$ cat src/rtl/uartprobe_axi_seq.sv
// Single-outstanding AXI4 master sequencer: one byte read or write per command, with a per-transaction timeout.
// Optional macro UARTPROBE_AXI_SEQ_STATS_EN adds stat_txn/stat_err response counters.
module uartprobe_axi_seq #(
   parameter logic [31:0] AXI_ADDR_ON_RESET = 32'b0,
   parameter int unsigned TIMEOUT_CYCLES    = 1024
) (
   input  logic        clk,
   input  logic        reset,
   input  logic        cmd_valid,
   output logic        cmd_ready,
   input  logic        cmd_write,
   input  logic [31:0] cmd_addr,
   input  logic [7:0]  cmd_wdata,
   output logic        rsp_valid,
   input  logic        rsp_ready,
   output logic        rsp_write,
   output logic [7:0]  rsp_rdata,
   output logic [1:0]  rsp_resp,
   output logic        rsp_timeout,
   output logic [31:0] m_axi_araddr,
   output logic        m_axi_arvalid,
   input  logic        m_axi_arready,
   output logic [2:0]  m_axi_arsize,
   input  logic [7:0]  m_axi_rdata,
   input  logic [1:0]  m_axi_rresp,
   input  logic        m_axi_rvalid,
   output logic        m_axi_rready,
   output logic [31:0] m_axi_awaddr,
   output logic        m_axi_awvalid,
   input  logic        m_axi_awready,
   output logic [2:0]  m_axi_awsize,
   output logic [7:0]  m_axi_wdata,
   output logic [0:0]  m_axi_wstrb,
   output logic        m_axi_wvalid,
   input  logic        m_axi_wready,
   input  logic [1:0]  m_axi_bresp,
   input  logic        m_axi_bvalid,
`ifdef UARTPROBE_AXI_SEQ_STATS_EN
   output logic        m_axi_bready,
   output logic [15:0] stat_txn,
   output logic [7:0]  stat_err
`else
   output logic        m_axi_bready
`endif
);

   typedef enum logic [2:0] {S_IDLE, S_RD_A, S_RD_R, S_WR_AW, S_WR_B, S_RESP} state_t;

   localparam bit          TO_EN   = (TIMEOUT_CYCLES != 0);
   localparam logic [15:0] TO_LAST = TO_EN ? 16'(TIMEOUT_CYCLES - 1) : 16'd0;

   state_t      r_state, w_state_next;
   logic [31:0] r_addr;
   logic [7:0]  r_wdata;
   logic        r_write;
   logic        r_aw_done, r_w_done;
   logic [15:0] r_cnt;
   logic        r_rsp_write, r_rsp_timeout;
   logic [7:0]  r_rsp_rdata;
   logic [1:0]  r_rsp_resp;
   logic        w_expired, w_abort, w_aw_fin, w_w_fin;

   // >= rather than == so a count that slips past the last value while progressing still expires
   assign w_expired = TO_EN && (r_cnt >= TO_LAST);
   assign w_aw_fin  = r_aw_done | m_axi_awready;
   assign w_w_fin   = r_w_done  | m_axi_wready;

   always_comb begin
      w_state_next  = r_state;
      w_abort       = 1'b0;
      cmd_ready     = 1'b0;
      rsp_valid     = 1'b0;
      m_axi_arvalid = 1'b0;
      m_axi_rready  = 1'b0;
      m_axi_awvalid = 1'b0;
      m_axi_wvalid  = 1'b0;
      m_axi_bready  = 1'b0;
      case (r_state)
         S_IDLE: begin
            cmd_ready = 1'b1;
            if (cmd_valid) w_state_next = cmd_write ? S_WR_AW : S_RD_A;
         end
         S_RD_A: begin
            m_axi_arvalid = 1'b1;
            if (m_axi_arready) w_state_next = S_RD_R;
            else if (w_expired) w_abort = 1'b1;
         end
         S_RD_R: begin
            m_axi_rready = 1'b1;
            if (m_axi_rvalid) w_state_next = S_RESP;
            else if (w_expired) w_abort = 1'b1;
         end
         S_WR_AW: begin
            m_axi_awvalid = !r_aw_done;
            m_axi_wvalid  = !r_w_done;
            if (w_aw_fin && w_w_fin) w_state_next = S_WR_B;
            else if (w_expired) w_abort = 1'b1;
         end
         S_WR_B: begin
            m_axi_bready = 1'b1;
            if (m_axi_bvalid) w_state_next = S_RESP;
            else if (w_expired) w_abort = 1'b1;
         end
         S_RESP: begin
            rsp_valid = 1'b1;
            if (rsp_ready) w_state_next = S_IDLE;
         end
         default: w_state_next = S_IDLE;
      endcase
      if (w_abort) w_state_next = S_RESP;
   end

   always_ff @(posedge clk) begin
      if (reset) begin
         r_state       <= S_IDLE;
         r_addr        <= AXI_ADDR_ON_RESET;
         r_wdata       <= 8'd0;
         r_write       <= 1'b0;
         r_aw_done     <= 1'b0;
         r_w_done      <= 1'b0;
         r_cnt         <= 16'd0;
         r_rsp_write   <= 1'b0;
         r_rsp_rdata   <= 8'd0;
         r_rsp_resp    <= 2'b00;
         r_rsp_timeout <= 1'b0;
      end else begin
         r_state <= w_state_next;
         case (r_state)
            S_IDLE: if (cmd_valid) begin
               r_addr    <= cmd_addr;
               r_wdata   <= cmd_wdata;
               r_write   <= cmd_write;
               r_aw_done <= 1'b0;
               r_w_done  <= 1'b0;
               r_cnt     <= 16'd0;
            end
            S_RD_A, S_RD_R, S_WR_B: r_cnt <= r_cnt + 16'd1;
            S_WR_AW: begin
               r_cnt <= r_cnt + 16'd1;
               if (m_axi_awready) r_aw_done <= 1'b1;
               if (m_axi_wready)  r_w_done  <= 1'b1;
            end
            default: ;
         endcase
         if (r_state == S_RD_R && m_axi_rvalid) begin
            r_rsp_write   <= 1'b0;
            r_rsp_rdata   <= m_axi_rdata;
            r_rsp_resp    <= m_axi_rresp;
            r_rsp_timeout <= 1'b0;
         end else if (r_state == S_WR_B && m_axi_bvalid) begin
            r_rsp_write   <= 1'b1;
            r_rsp_rdata   <= 8'd0;
            r_rsp_resp    <= m_axi_bresp;
            r_rsp_timeout <= 1'b0;
         end else if (w_abort) begin
            r_rsp_write   <= r_write;
            r_rsp_rdata   <= 8'd0;
            r_rsp_resp    <= 2'b10;
            r_rsp_timeout <= 1'b1;
         end
      end
   end

   assign rsp_write    = r_rsp_write;
   assign rsp_rdata    = r_rsp_rdata;
   assign rsp_resp     = r_rsp_resp;
   assign rsp_timeout  = r_rsp_timeout;
   assign m_axi_araddr = r_addr;
   assign m_axi_awaddr = r_addr;
   assign m_axi_wdata  = r_wdata;
   assign m_axi_arsize = 3'b000;
   assign m_axi_awsize = 3'b000;
   assign m_axi_wstrb  = 1'b1;

`ifdef UARTPROBE_AXI_SEQ_STATS_EN
   logic [15:0] r_stat_txn;
   logic [7:0]  r_stat_err;

   always_ff @(posedge clk) begin
      if (reset) begin
         r_stat_txn <= 16'd0;
         r_stat_err <= 8'd0;
      end else if (rsp_valid && rsp_ready) begin
         if (r_stat_txn != 16'hFFFF) r_stat_txn <= r_stat_txn + 16'd1;
         if ((r_rsp_resp != 2'b00 || r_rsp_timeout) && r_stat_err != 8'hFF)
            r_stat_err <= r_stat_err + 8'd1;
      end
   end

   assign stat_txn = r_stat_txn;
   assign stat_err = r_stat_err;
`endif

endmodule

$ cat config.mk
export PLATFORM = asap7
export DESIGN_NAME = uartprobe_axi_seq
export DESIGN_NICKNAME = d
export VERILOG_FILES = /design/src/rtl/uartprobe_axi_seq.sv
export SDC_FILE = /design/constraint.sdc
export NUM_CORES = 1
export LEC_CHECK = 0
export ABC_AREA = 1
export BUFFER_PORTS_ARGS = -buffer_cell BUFx2_ASAP7_75t_R
export CAP_MARGIN = 40
export CORE_ASPECT_RATIO = 0.5
export CORE_MARGIN = 2
export CORE_UTILIZATION = 45
export CORNER = TC
export CTS_CLUSTER_DIAMETER = 40
export DETAILED_ROUTE_END_ITERATION = 10
export PLACE_DENSITY = 0.83
export SYNTH_ARGS = -nofsm -noshare
export SYNTH_HDL_FRONTEND = slang
export SYNTH_SLANG_ARGS = --single-unit
$ cat constraint.sdc
# times in ps, capacitances in fF
create_clock -name clk -period 320 [get_ports clk]
set_input_delay 16 -clock clk [delete_from_list [all_inputs] [get_ports clk]]
set_output_delay 16 -clock clk [all_outputs]
set_load 1 [all_outputs]
==> impl_metrics.tcl, run 1 <==
set metrics [dict create \
    cp_top_family "buffers and inverters" \
    clk_pin_slew_ps 26 \
    finalNetCount 759 \
    drive_above_1_share_pct 58.5 \
    wire_per_inst_um 1.94 \
    status "finished, final reports clean" \
    grt_pass1_vias 4580 \
    ys_ff_latch 74 \
    yosysWarnings 1 \
    cp_num_buf_inv 3 \
    drt_iter0_markers 91 \
    cp_slowest_stage_delay_ps 73 \
    cp_max_fo 7 \
    cp-start-kind "flop" \
    viasPerCell 6.13 \
    path_cells "BUFx3 -> NOR2x2 -> NAND2x2 -> OAI21x1 -> OAI21x1 -> BUFx3 -> NAND3x1 -> AOI21x1 -> BUFx2" \
    fin_crit_ps 309 \
    insertion_delay_ps 64 \
    hold_class "input port to flop" \
    ir_drop_mv 5.95 \
    slew-limit-headroom_pct 66.6 \
    p_leak_nw 71.9 \
    fin_cells 758 \
    start_util_pct 46.8 \
    p_seq_share_pct 33.4 \
    grtUsageTotal_pct 7.63 \
    p_sw_mw 0.456 \
    maxCapViolations 0 \
    layout_commonest_cell "BUFx2" \
    fmax_mhz 3240 \
    area_delta_synth_final_pct 37.4 \
    fin_worst_skew_ps 4.40 \
    vias 4648 \
    fin_crit_sh_pct 96.5 \
    finalInstanceArea_um2 75.6 \
    hold_viol 0 \
    diodes 0 \
    synth-async-reset-ratio_pct 0 \
    worst_pin_slew_ps 107 \
    layout_common_cells "266 x BUFx2, 83 x OA21x2, 82 x INVx1" \
    grt_max_degree 41 \
    cts_tree "built" \
    p_comb_share_pct 48.6 \
    cts_root_buf "BUFx4" \
    drt-pass1-iter-count 4 \
    p_total_mw 1.27 \
    synth.avg_cell_area_um2 0.120 \
    setup_viol 0 \
    crit_slowest_cell "DFFHQNx1" \
    cp.required_ps 373 \
    placed_area_um2 64.8 \
    holdWs_ps 5.63 \
    numPortBuffers 152 \
    rsz0062_at_grt "false" \
    gp_congestion 0.567 \
    internal_power_mw 0.815 \
    dp_cells 625 \
    end_kind "flop" \
    switching_share_pct 35.9 \
    worstSetupPathType "flop to flop" \
    die_x_um 19.6 \
    rows 28 \
    p_clk_share_pct 18.0 \
    dieHeight_um 11.8 \
    wl_um 1470 \
    synth_cell_types 26 \
    cts_sinks 74 \
    p_per_area_nw_per_um2 16800 \
    route.detailed.drc 0 \
    fp.coreArea_um2 118 \
    timing.setup.tns_ps 0 \
    dpl.hpwl_um 1060 \
    grt-ovfl-total 0 \
    numCtsBuffers 9 \
    slew_violations 0 \
    synth_ff_type "DFFHQNx1" \
    fp.dieArea_um2 232 \
    grt_pass1_wl_um 2290 \
    drt.antenna.violating_nets 0 \
    syn-cell-area_um2 55.1 \
    num_io_pins 160 \
    h-tree-depth 3 \
    clock_path_buffers 2 \
    syn_inst 457 \
    seq_area_frac_synth_pct 39.2 \
    worstPathArrival_ps 362 \
]
[stage by stage]
| stage | setup WS (ps) | utilization (%) |
|---|---|---|
| finish | 11.1 | 64.3 |
| CTS | 3.24 | 64.1 |
| detailed placement | 22.2 | 55.1 |
| global route | 1.23 | 64.3 |
| global placement | 24.0 | 55.1 |
| floorplan | 32.0 | - |
[worst min-delay path, stage by stage]
cell,delay (ps)
BUFx2,15
BUFx2,17
BUFx2,17
OA21x2,22
[cell families (layout without fill, tap and decap cells)]
| kind of cell | count (synthesis) | in the layout | share of synthesized area [%] |
|---|---|---|---|
| AO/OA/AOI/OAI | 127 | 127 | 24.5 |
| buffers and inverters | 141 | 381 | 14.6 |
| flip-flops | 74 | 74 | 39.2 |
| other | 2 | 7 | 0.159 |
| AND/OR/NAND/NOR | 113 | 113 | 21.6 |
[synthesized netlist by cell type, types with 2 or more instances]
master,instances,area (um2)
AND2x2,14,1.22
NOR3x1,3,0.481
AOI21x1,16,1.87
AOI22x1,2,0.292
NAND2x1,31,2.71
OA21x2,83,8.47
BUFx2,55,4.01
DFFHQNx1,74,21.6
AND3x1,19,1.66
AO32x1,3,0.350
BUFx6f,2,0.292
NAND3x1,16,2.57
INVx3,2,0.146
NOR2x1,17,1.49
OAI21x1,8,0.933
AOI211x1,2,0.350
INVx1,82,3.59
OA211x2,3,0.350
NAND2x2,6,0.875
AO21x1,10,0.875
NOR2x2,4,0.583
[routing by layer]
layer / routed length (um) / vias to the layer above / share of wire, % / track usage [%]
M7: 0 / - / 0 / 0
M6: 0 / 0 / 0 / 0
M5: 99 / 0 / 6.7 / 3.24
M4: 127 / 101 / 8.6 / 2.78
M3: 734 / 265 / 50 / 16.4
M2: 512 / 2397 / 35 / 14.6
M1: - / 1885 / - / -
[registers in the layout (all words and copies together) (netlist names)]
| signal | flops |
|---|---|
| rsp_write | 1 |
| r_w_done | 1 |
| r_aw_done | 1 |
| rsp_resp | 2 |
| m_axi_wdata | 8 |
| rsp_rdata | 8 |
| r_write | 1 |
| r_cnt | 16 |
| rsp_timeout | 1 |
| r_state | 3 |
| m_axi_araddr | 32 |
[what timing repair did]
item | 4_1_cts | 5_1_grt
hold endpoints to repair | 56 | 0
hold buffers | 114 | 0
setup buffers | 0 | 3
setup endpoints to repair | 0 | 8
resized for setup | 0 | 1
[area by class of cell]
class / count / area [um2]
timing repair buffer: 281 / 20.8
sequential: 74 / 21.6
inverter: 84 / 3.73
clock buffer: 13 / 1.97
multi-input combinational: 240 / 25.4
fill: 558 / 41.9
tie: 7 / 0.306
tap: 56 / 1.63
clock inverter: 3 / 0.277
[power groups by stage]
stage	clock network [mW]	logic, mW	registers [mW]
detailed placement	0	0.590	0.437
CTS	0.230	0.618	0.424
floorplan	0	0.453	0.435
finish	0.229	0.618	0.424
global route	0.239	0.649	0.427
global placement	0	0.583	0.436
[worst paths after layout]
| check | start | endpoint | slack [ps] | cells after the start |
|---|---|---|---|---|
| worst min-delay path | cmd_addr[26] | m_axi_araddr[26]$_SDFFE_PP0P_ | 6 | 4 |
| worst min register to register | r_cnt[5]$_SDFFE_PP0P_ | r_cnt[5]$_SDFFE_PP0P_ | 61 | 1 |
| worst max register to register | r_state[1]$_SDFFE_PP0P_ | rsp_rdata[4]$_SDFFE_PP0P_ | 11 | 9 |
| worst max-delay path | r_state[1]$_SDFFE_PP0P_ | rsp_rdata[4]$_SDFFE_PP0P_ | 11 | 9 |
Power figures use the tool's default switching activity.
==> run 2, diff against run 1 <==
--- a/config.mk
+++ b/config.mk
@@ -10,11 +10,11 @@
 export CAP_MARGIN = 40
 export CORE_ASPECT_RATIO = 0.5
 export CORE_MARGIN = 2
-export CORE_UTILIZATION = 45
+export CORE_UTILIZATION = 35
 export CORNER = TC
 export CTS_CLUSTER_DIAMETER = 40
 export DETAILED_ROUTE_END_ITERATION = 10
-export PLACE_DENSITY = 0.83
+export PLACE_DENSITY = 0.7
 export SYNTH_ARGS = -nofsm -noshare
 export SYNTH_HDL_FRONTEND = slang
 export SYNTH_SLANG_ARGS = --single-unit
==> constraint.sdc (replaced) <==
# times in ps, capacitances in fF
create_clock -name clk -period 320 [get_ports clk]
set_input_delay 16 -clock clk [delete_from_list [all_inputs] [get_ports clk]]
set_output_delay 16 -clock clk [all_outputs]
set_load 10 [all_outputs]
==> run 2 against run 1 <==
  * Critical path depth unchanged
  * Maximum frequency shrank 0.66%
  * Sequential share of layout area up 0.24 points
  * Utilization shrank 15 points
  * Largest power group unchanged
  * Cell count rose by 0.66%
  * Routed wire length down 5.2%
  * Power increased by 26%
==> impl_metrics.tcl, run 2 (synthesized netlist as in run 1, its figures left out) <==
set metrics [dict create \
    hold_viol 0 \
    cp_top_family "buffers and inverters" \
    p_leak_nw 70.2 \
    postCtsSetupBuffers 0 \
    dp_cells 633 \
    timing.setup.tns_ps 0 \
    wire_per_inst_um 1.83 \
    p_total_mw 1.60 \
    wl_um 1400 \
    viasPerCell 6.04 \
    start_util_pct 36.1 \
    layout_common_cells "268 x BUFx2, 83 x OA21x2, 82 x INVx1" \
    holdWs_ps 6.91 \
    seqCellArea_um2 21.6 \
    finalNetCount 757 \
    p_comb_share_pct 62.2 \
    cp.depth 9 \
    r2r-start "r_state[1]$_SDFFE_PP0P_" \
    ir_drop_mv 5.87 \
    hold-path-endpoint "m_axi_araddr[12]$_SDFFE_PP0P_" \
    internal_power_mw 0.779 \
    numCtsBuffers 9 \
    p_clk_share_pct 11.2 \
    cp.required_ps 372 \
    fp.dieArea_um2 280 \
    slew-limit-headroom_pct 68.1 \
    cp_num_buf_inv 3 \
    worstRegToRegCells 9 \
    grt_pass1_vias 4517 \
    layout_commonest_cell "BUFx2" \
    cts_tree "built" \
    fin_crit_sh_pct 97.2 \
    diodes 0 \
    status "finished, final reports clean" \
    rr_endpoint "rsp_rdata[4]$_SDFFE_PP0P_" \
    grt_pass1_wl_um 2200 \
    drt-pass1-iter-count 4 \
    largest_reg_flops 32 \
    fin_crit_ps 311 \
    holdPathStages 4 \
    gp_congestion 0.534 \
    drt_iter0_markers 28 \
    slew_violations 0 \
    rows 32 \
    clk_pin_slew_ps 24 \
    cp-start-kind "flop" \
    p_per_area_nw_per_um2 21300 \
    hold_class "input port to flop" \
    fmax_mhz 3220 \
    r2r_setup_slack_ps 9 \
    p_seq_share_pct 26.6 \
    fin_worst_skew_ps 3.25 \
    clock_path_buffers 2 \
    vias 4610 \
    cp_slowest_stage_delay_ps 81 \
    die_x_um 21.7 \
    numPortBuffers 152 \
    cts_sinks 74 \
    path_cells "INVx1 -> NOR2x1 -> NAND3x1 -> NAND2x1 -> OAI21x1 -> BUFx3 -> NAND3x1 -> AOI21x1 -> BUFx2" \
    setup_viol 0 \
    fillerInstances 711 \
    multi_input_area_um2 25.4 \
    crit_slowest_cell "DFFHQNx2" \
    worst_pin_slew_ps 102 \
    fin_cells 763 \
    dieHeight_um 12.9 \
    h-tree-depth 3 \
    worstPathArrival_ps 363 \
    area_delta_synth_final_pct 36.2 \
    p_sw_mw 0.820 \
    grtUsageTotal_pct 5.98 \
    num_io_pins 160 \
    cpMostUsedCell "NAND3x1" \
    hp-start "cmd_addr[12]" \
    route.detailed.drc 0 \
    maxCapViolations 0 \
    switching_share_pct 51.3 \
    drt.antenna.violating_nets 0 \
    grt_max_degree 41 \
    drive_above_1_share_pct 58.4 \
    end_kind "flop" \
    worstSetupPathType "flop to flop" \
    cp_max_fo 6 \
    insertion_delay_ps 63 \
    dpl.hpwl_um 1060 \
    rsz0062_at_grt "false" \
    grt-ovfl-total 0 \
    fp.coreArea_um2 153 \
    cts_root_buf "BUFx4" \
]
-- run 2: worst reg2reg max path, stage delays in order, from the launching register on --
cell and delay, ps:
DFFHQNx2 81, INVx1 29, NOR2x1 24, NAND3x1 32
NAND2x1 16, OAI21x1 31, BUFx3 38, NAND3x1 14
AOI21x1 14, BUFx2 23
-- run 2: per-stage QoR --
| stage | utilization (%) | worst slack (ps) | cell area (um2) |
|---|---|---|---|
| after detailed placement | 42.6 | 20.3 | 65.0 |
| after CTS | 49.1 | 6.68 | 74.9 |
| after global placement | 42.6 | 23.2 | 65.0 |
| after global routing | 49.1 | 1.35 | 75.0 |
| after floorplan | - | 13.5 | 55.3 |
| final | 49.1 | 9.02 | 75.0 |
-- run 2: what timing repair did --
item	CTS	global route
hold buffers	114	1
resized for setup	0	1
setup endpoints to repair	0	9
hold endpoints to repair	57	1
-- run 2: layer usage --
metal / wire length, um / share of wire [%] / vias to the layer above / track usage, %
M7: 0 / 0 / - / 0
M3: 677 / 48 / 261 / 12.6
M6: 0 / 0 / 0 / 0
M1: - / - / 1880 / -
M2: 517 / 37 / 2358 / 11.7
M5: 99 / 7.1 / 0 / 2.64
M4: 103 / 7.4 / 111 / 2.12
-- run 2: power by group through the flow --
| stage | sequential (mW) | combinational [mW] | clock, mW |
|---|---|---|---|
| finish | 0.425 | 0.995 | 0.179 |
| global route | 0.428 | 1.03 | 0.191 |
| CTS | 0.425 | 1.00 | 0.182 |
| detailed placement | 0.437 | 0.971 | 0 |
| global placement | 0.437 | 0.968 | 0 |
| floorplan | 0.435 | 0.834 | 0 |
-- run 2: how the worst max path moves through the flow --
stage / slack (ps) / end / startpoint
2_1_floorplan: 14 / rsp_rdata[0]$_SDFFE_PP0P_ / r_state[1]$_SDFFE_PP0P_
3_3_place_gp: 23 / r_cnt[2]$_SDFFE_PP0P_ / r_state[1]$_SDFFE_PP0P_
3_5_place_dp: 20 / r_cnt[2]$_SDFFE_PP0P_ / r_state[1]$_SDFFE_PP0P_
4_1_cts: 7 / rsp_rdata[3]$_SDFFE_PP0P_ / r_state[1]$_SDFFE_PP0P_
5_1_grt: 1 / rsp_rdata[2]$_SDFFE_PP0P_ / r_state[1]$_SDFFE_PP0P_
6_report: 9 / rsp_rdata[4]$_SDFFE_PP0P_ / r_state[1]$_SDFFE_PP0P_
-- run 2: area by class of cell --
cell class / instances / area share [%]
clock buffer: 14 / 2.06
clock inverter: 1 / 0.0972
inverter: 84 / 4.98
multi-input combinational: 240 / 33.8
sequential: 74 / 28.8
tap: 64 / 2.49
tie: 7 / 0.408
timing repair buffer: 279 / 27.4
==> run 3, diff against run 2 <==
--- a/config.mk
+++ b/config.mk
@@ -10,11 +10,11 @@
 export CAP_MARGIN = 40
 export CORE_ASPECT_RATIO = 0.5
 export CORE_MARGIN = 2
-export CORE_UTILIZATION = 35
+export CORE_UTILIZATION = 51
 export CORNER = TC
 export CTS_CLUSTER_DIAMETER = 40
 export DETAILED_ROUTE_END_ITERATION = 10
-export PLACE_DENSITY = 0.7
+export PLACE_DENSITY = 0.91
 export SYNTH_ARGS = -nofsm -noshare
 export SYNTH_HDL_FRONTEND = slang
 export SYNTH_SLANG_ARGS = --single-unit
==> run 3 against run 2 <==
  * First-iteration DRC count grew to 2.8 times the previous value
  * Global-route usage is 3.0 points higher
  * Critical path depth is 4 lower
  * Register-to-register slack better by 15 ps
  * Via count is 6.0% higher
  * Worst setup slack better by 5.9 ps
  * Routed wire length is 14% higher
  * Sequential cell count stayed put
  * Die area is 24% lower
  * Sequential share of layout area is 0.23 points lower
  * Critical endpoint is now m_axi_arvalid
==> impl_metrics.tcl, run 3 (synthesized netlist as in run 1, its figures left out) <==
set metrics [dict create \
    numCtsBuffers 9 \
    fin_crit_ps 305 \
    finalInstanceArea_um2 75.5 \
    cp_max_fo 6 \
    fin_cells 761 \
    cp_num_buf_inv 4 \
    ir_drop_mv 7.09 \
    r2r-start "r_state[0]$_SDFFE_PP0P_" \
    p_leak_nw 71.0 \
    worst_pin_slew_ps 128 \
    fp.dieArea_um2 212 \
    setup_viol 0 \
    insertion_delay_ps 66 \
    hold_viol 0 \
    cp-start-kind "flop" \
    grt-ovfl-total 0 \
    finalNetCount 766 \
    slew_violations 0 \
    worstSetupPathType "flop to primary output" \
    largest_reg_flops 32 \
    p_per_area_nw_per_um2 21500 \
    fillerInstances 424 \
    num_io_pins 160 \
    fin_worst_skew_ps 4.70 \
    wire_per_inst_um 2.09 \
    critPathLaunch "r_state[0]$_SDFFE_PP0P_" \
    clock_path_buffers 2 \
    cp.required_ps 304 \
    cts_sinks 74 \
    drive_above_1_share_pct 58.8 \
    clk_pin_slew_ps 27 \
    fp.coreArea_um2 103 \
    grtUsageTotal_pct 8.98 \
    crit_slowest_cell "DFFHQNx1" \
    numPortBuffers 152 \
    h-tree-depth 3 \
    drt_iter0_markers 77 \
    drt-pass1-iter-count 3 \
    diodes 0 \
    vias 4885 \
    area_delta_synth_final_pct 37.2 \
    hp-start "cmd_wdata[7]" \
    timing.setup.tns_ps 0 \
    maxCapViolations 0 \
    status "finished, final reports clean" \
    viasPerCell 6.42 \
    wl_um 1590 \
    grt_pass1_vias 4832 \
    dpl.hpwl_um 1050 \
    layout_common_cells "273 x BUFx2, 83 x OA21x2, 82 x INVx1" \
    drt.antenna.violating_nets 0 \
    p_total_mw 1.62 \
    gp_congestion 0.559 \
    rows 26 \
    route.detailed.drc 0 \
    cp_slowest_stage_delay_ps 71 \
    layout_commonest_cell "BUFx2" \
    rsz0062_at_grt "false" \
    end_kind "primary output" \
    worstPathArrival_ps 289 \
    dp_cells 623 \
    die_x_um 18.7 \
    cts_root_buf "BUFx4" \
    grt_pass1_wl_um 2410 \
    cpMostUsedCell "BUFx3" \
    start_util_pct 53.6 \
    fmax_mhz 3280 \
    path_cells "BUFx3 -> INVx1 -> BUFx3 -> AND3x1 -> BUFx2" \
    cts_tree "built" \
    fin_crit_sh_pct 95.3 \
    cp_top_family "buffers and inverters" \
    hold_class "input port to flop" \
    placed_area_um2 64.8 \
    dieHeight_um 11.3 \
    slew-limit-headroom_pct 60.1 \
    grt_max_degree 47 \
]
-- run 3: cell types whose count changed in the layout (fill, tap and decap cells not counted) --
cell          delta
INVx5            +1
DFFHQNx2         -1
BUFx2            +5
CKINVDCx5p33     +1
INVx3            +1
BUFx3            +3
BUFx10           -1
DFFHQNx1         +1
BUFx4f           -2
INVx6            +2
-- run 3: stage by stage --
step	utilization [%]	hold slack, ps	setup WS [ps]
floorplan	-	22.7	13.5
detailed placement	63.1	42.7	28.4
finish	73.5	4.37	14.9
CTS	73.0	2.69	7.36
global route	73.5	0.729	6.72
global placement	63.1	42.1	31.5
-- run 3: worst paths after layout --
check             slack [ps]  cells past startpoint                            end
setup reg to reg          24                      6  m_axi_araddr[23]$_SDFFE_PP0P_
hold / removal             4                      4    m_axi_wdata[7]$_SDFFE_PP0P_
hold reg to reg           62                      1          r_cnt[3]$_SDFFE_PP0P_
setup / recovery          15                      5                  m_axi_arvalid
-- run 3: area by class of cell --
type | count | area [um2] | area share (%)
multi-input combinational | 240 | 25.4 | 33.6
sequential | 74 | 21.6 | 28.6
timing repair buffer | 288 | 21.2 | 28.1
inverter | 84 | 3.73 | 4.94
tap | 52 | 1.52 | 2.01
clock buffer | 10 | 1.04 | 1.37
clock inverter | 6 | 0.802 | 1.06
tie | 7 | 0.306 | 0.405
-- run 3: routing by layer --
metal  global-route usage, %  wire length [um]  part of all wire (%)
M6                         0                 0                     0
M2                      16.1               511                    32
M3                      19.4               783                    49
M4                      3.33               165                    10
M7                         0                 0                     0
M5                      4.81               127                   8.0
-- run 3: tightest hold or removal path, delay by kind of cell --
| family | cells | cell delay [ps] |
|---|---|---|
| buffers and inverters | 3 | 49 |
| AOI/OAI and AO/OA | 1 | 22 |
-- run 3: timing repair --
action                     in CTS  in global routing
setup buffers                   0                  1
resized for setup               0                  0
setup endpoints to repair       0                  7
hold buffers                  115                  6
hold endpoints to repair       57                  6
-- run 3: power breakdown --
part / internal, mW / total (mW) / leakage [nW] / switching [mW]
Sequential: 0.396 / 0.423 / 16.5 / 0.0277
Combinational: 0.303 / 1.02 / 52.5 / 0.714
Clock: 0.0676 / 0.180 / 1.94 / 0.113
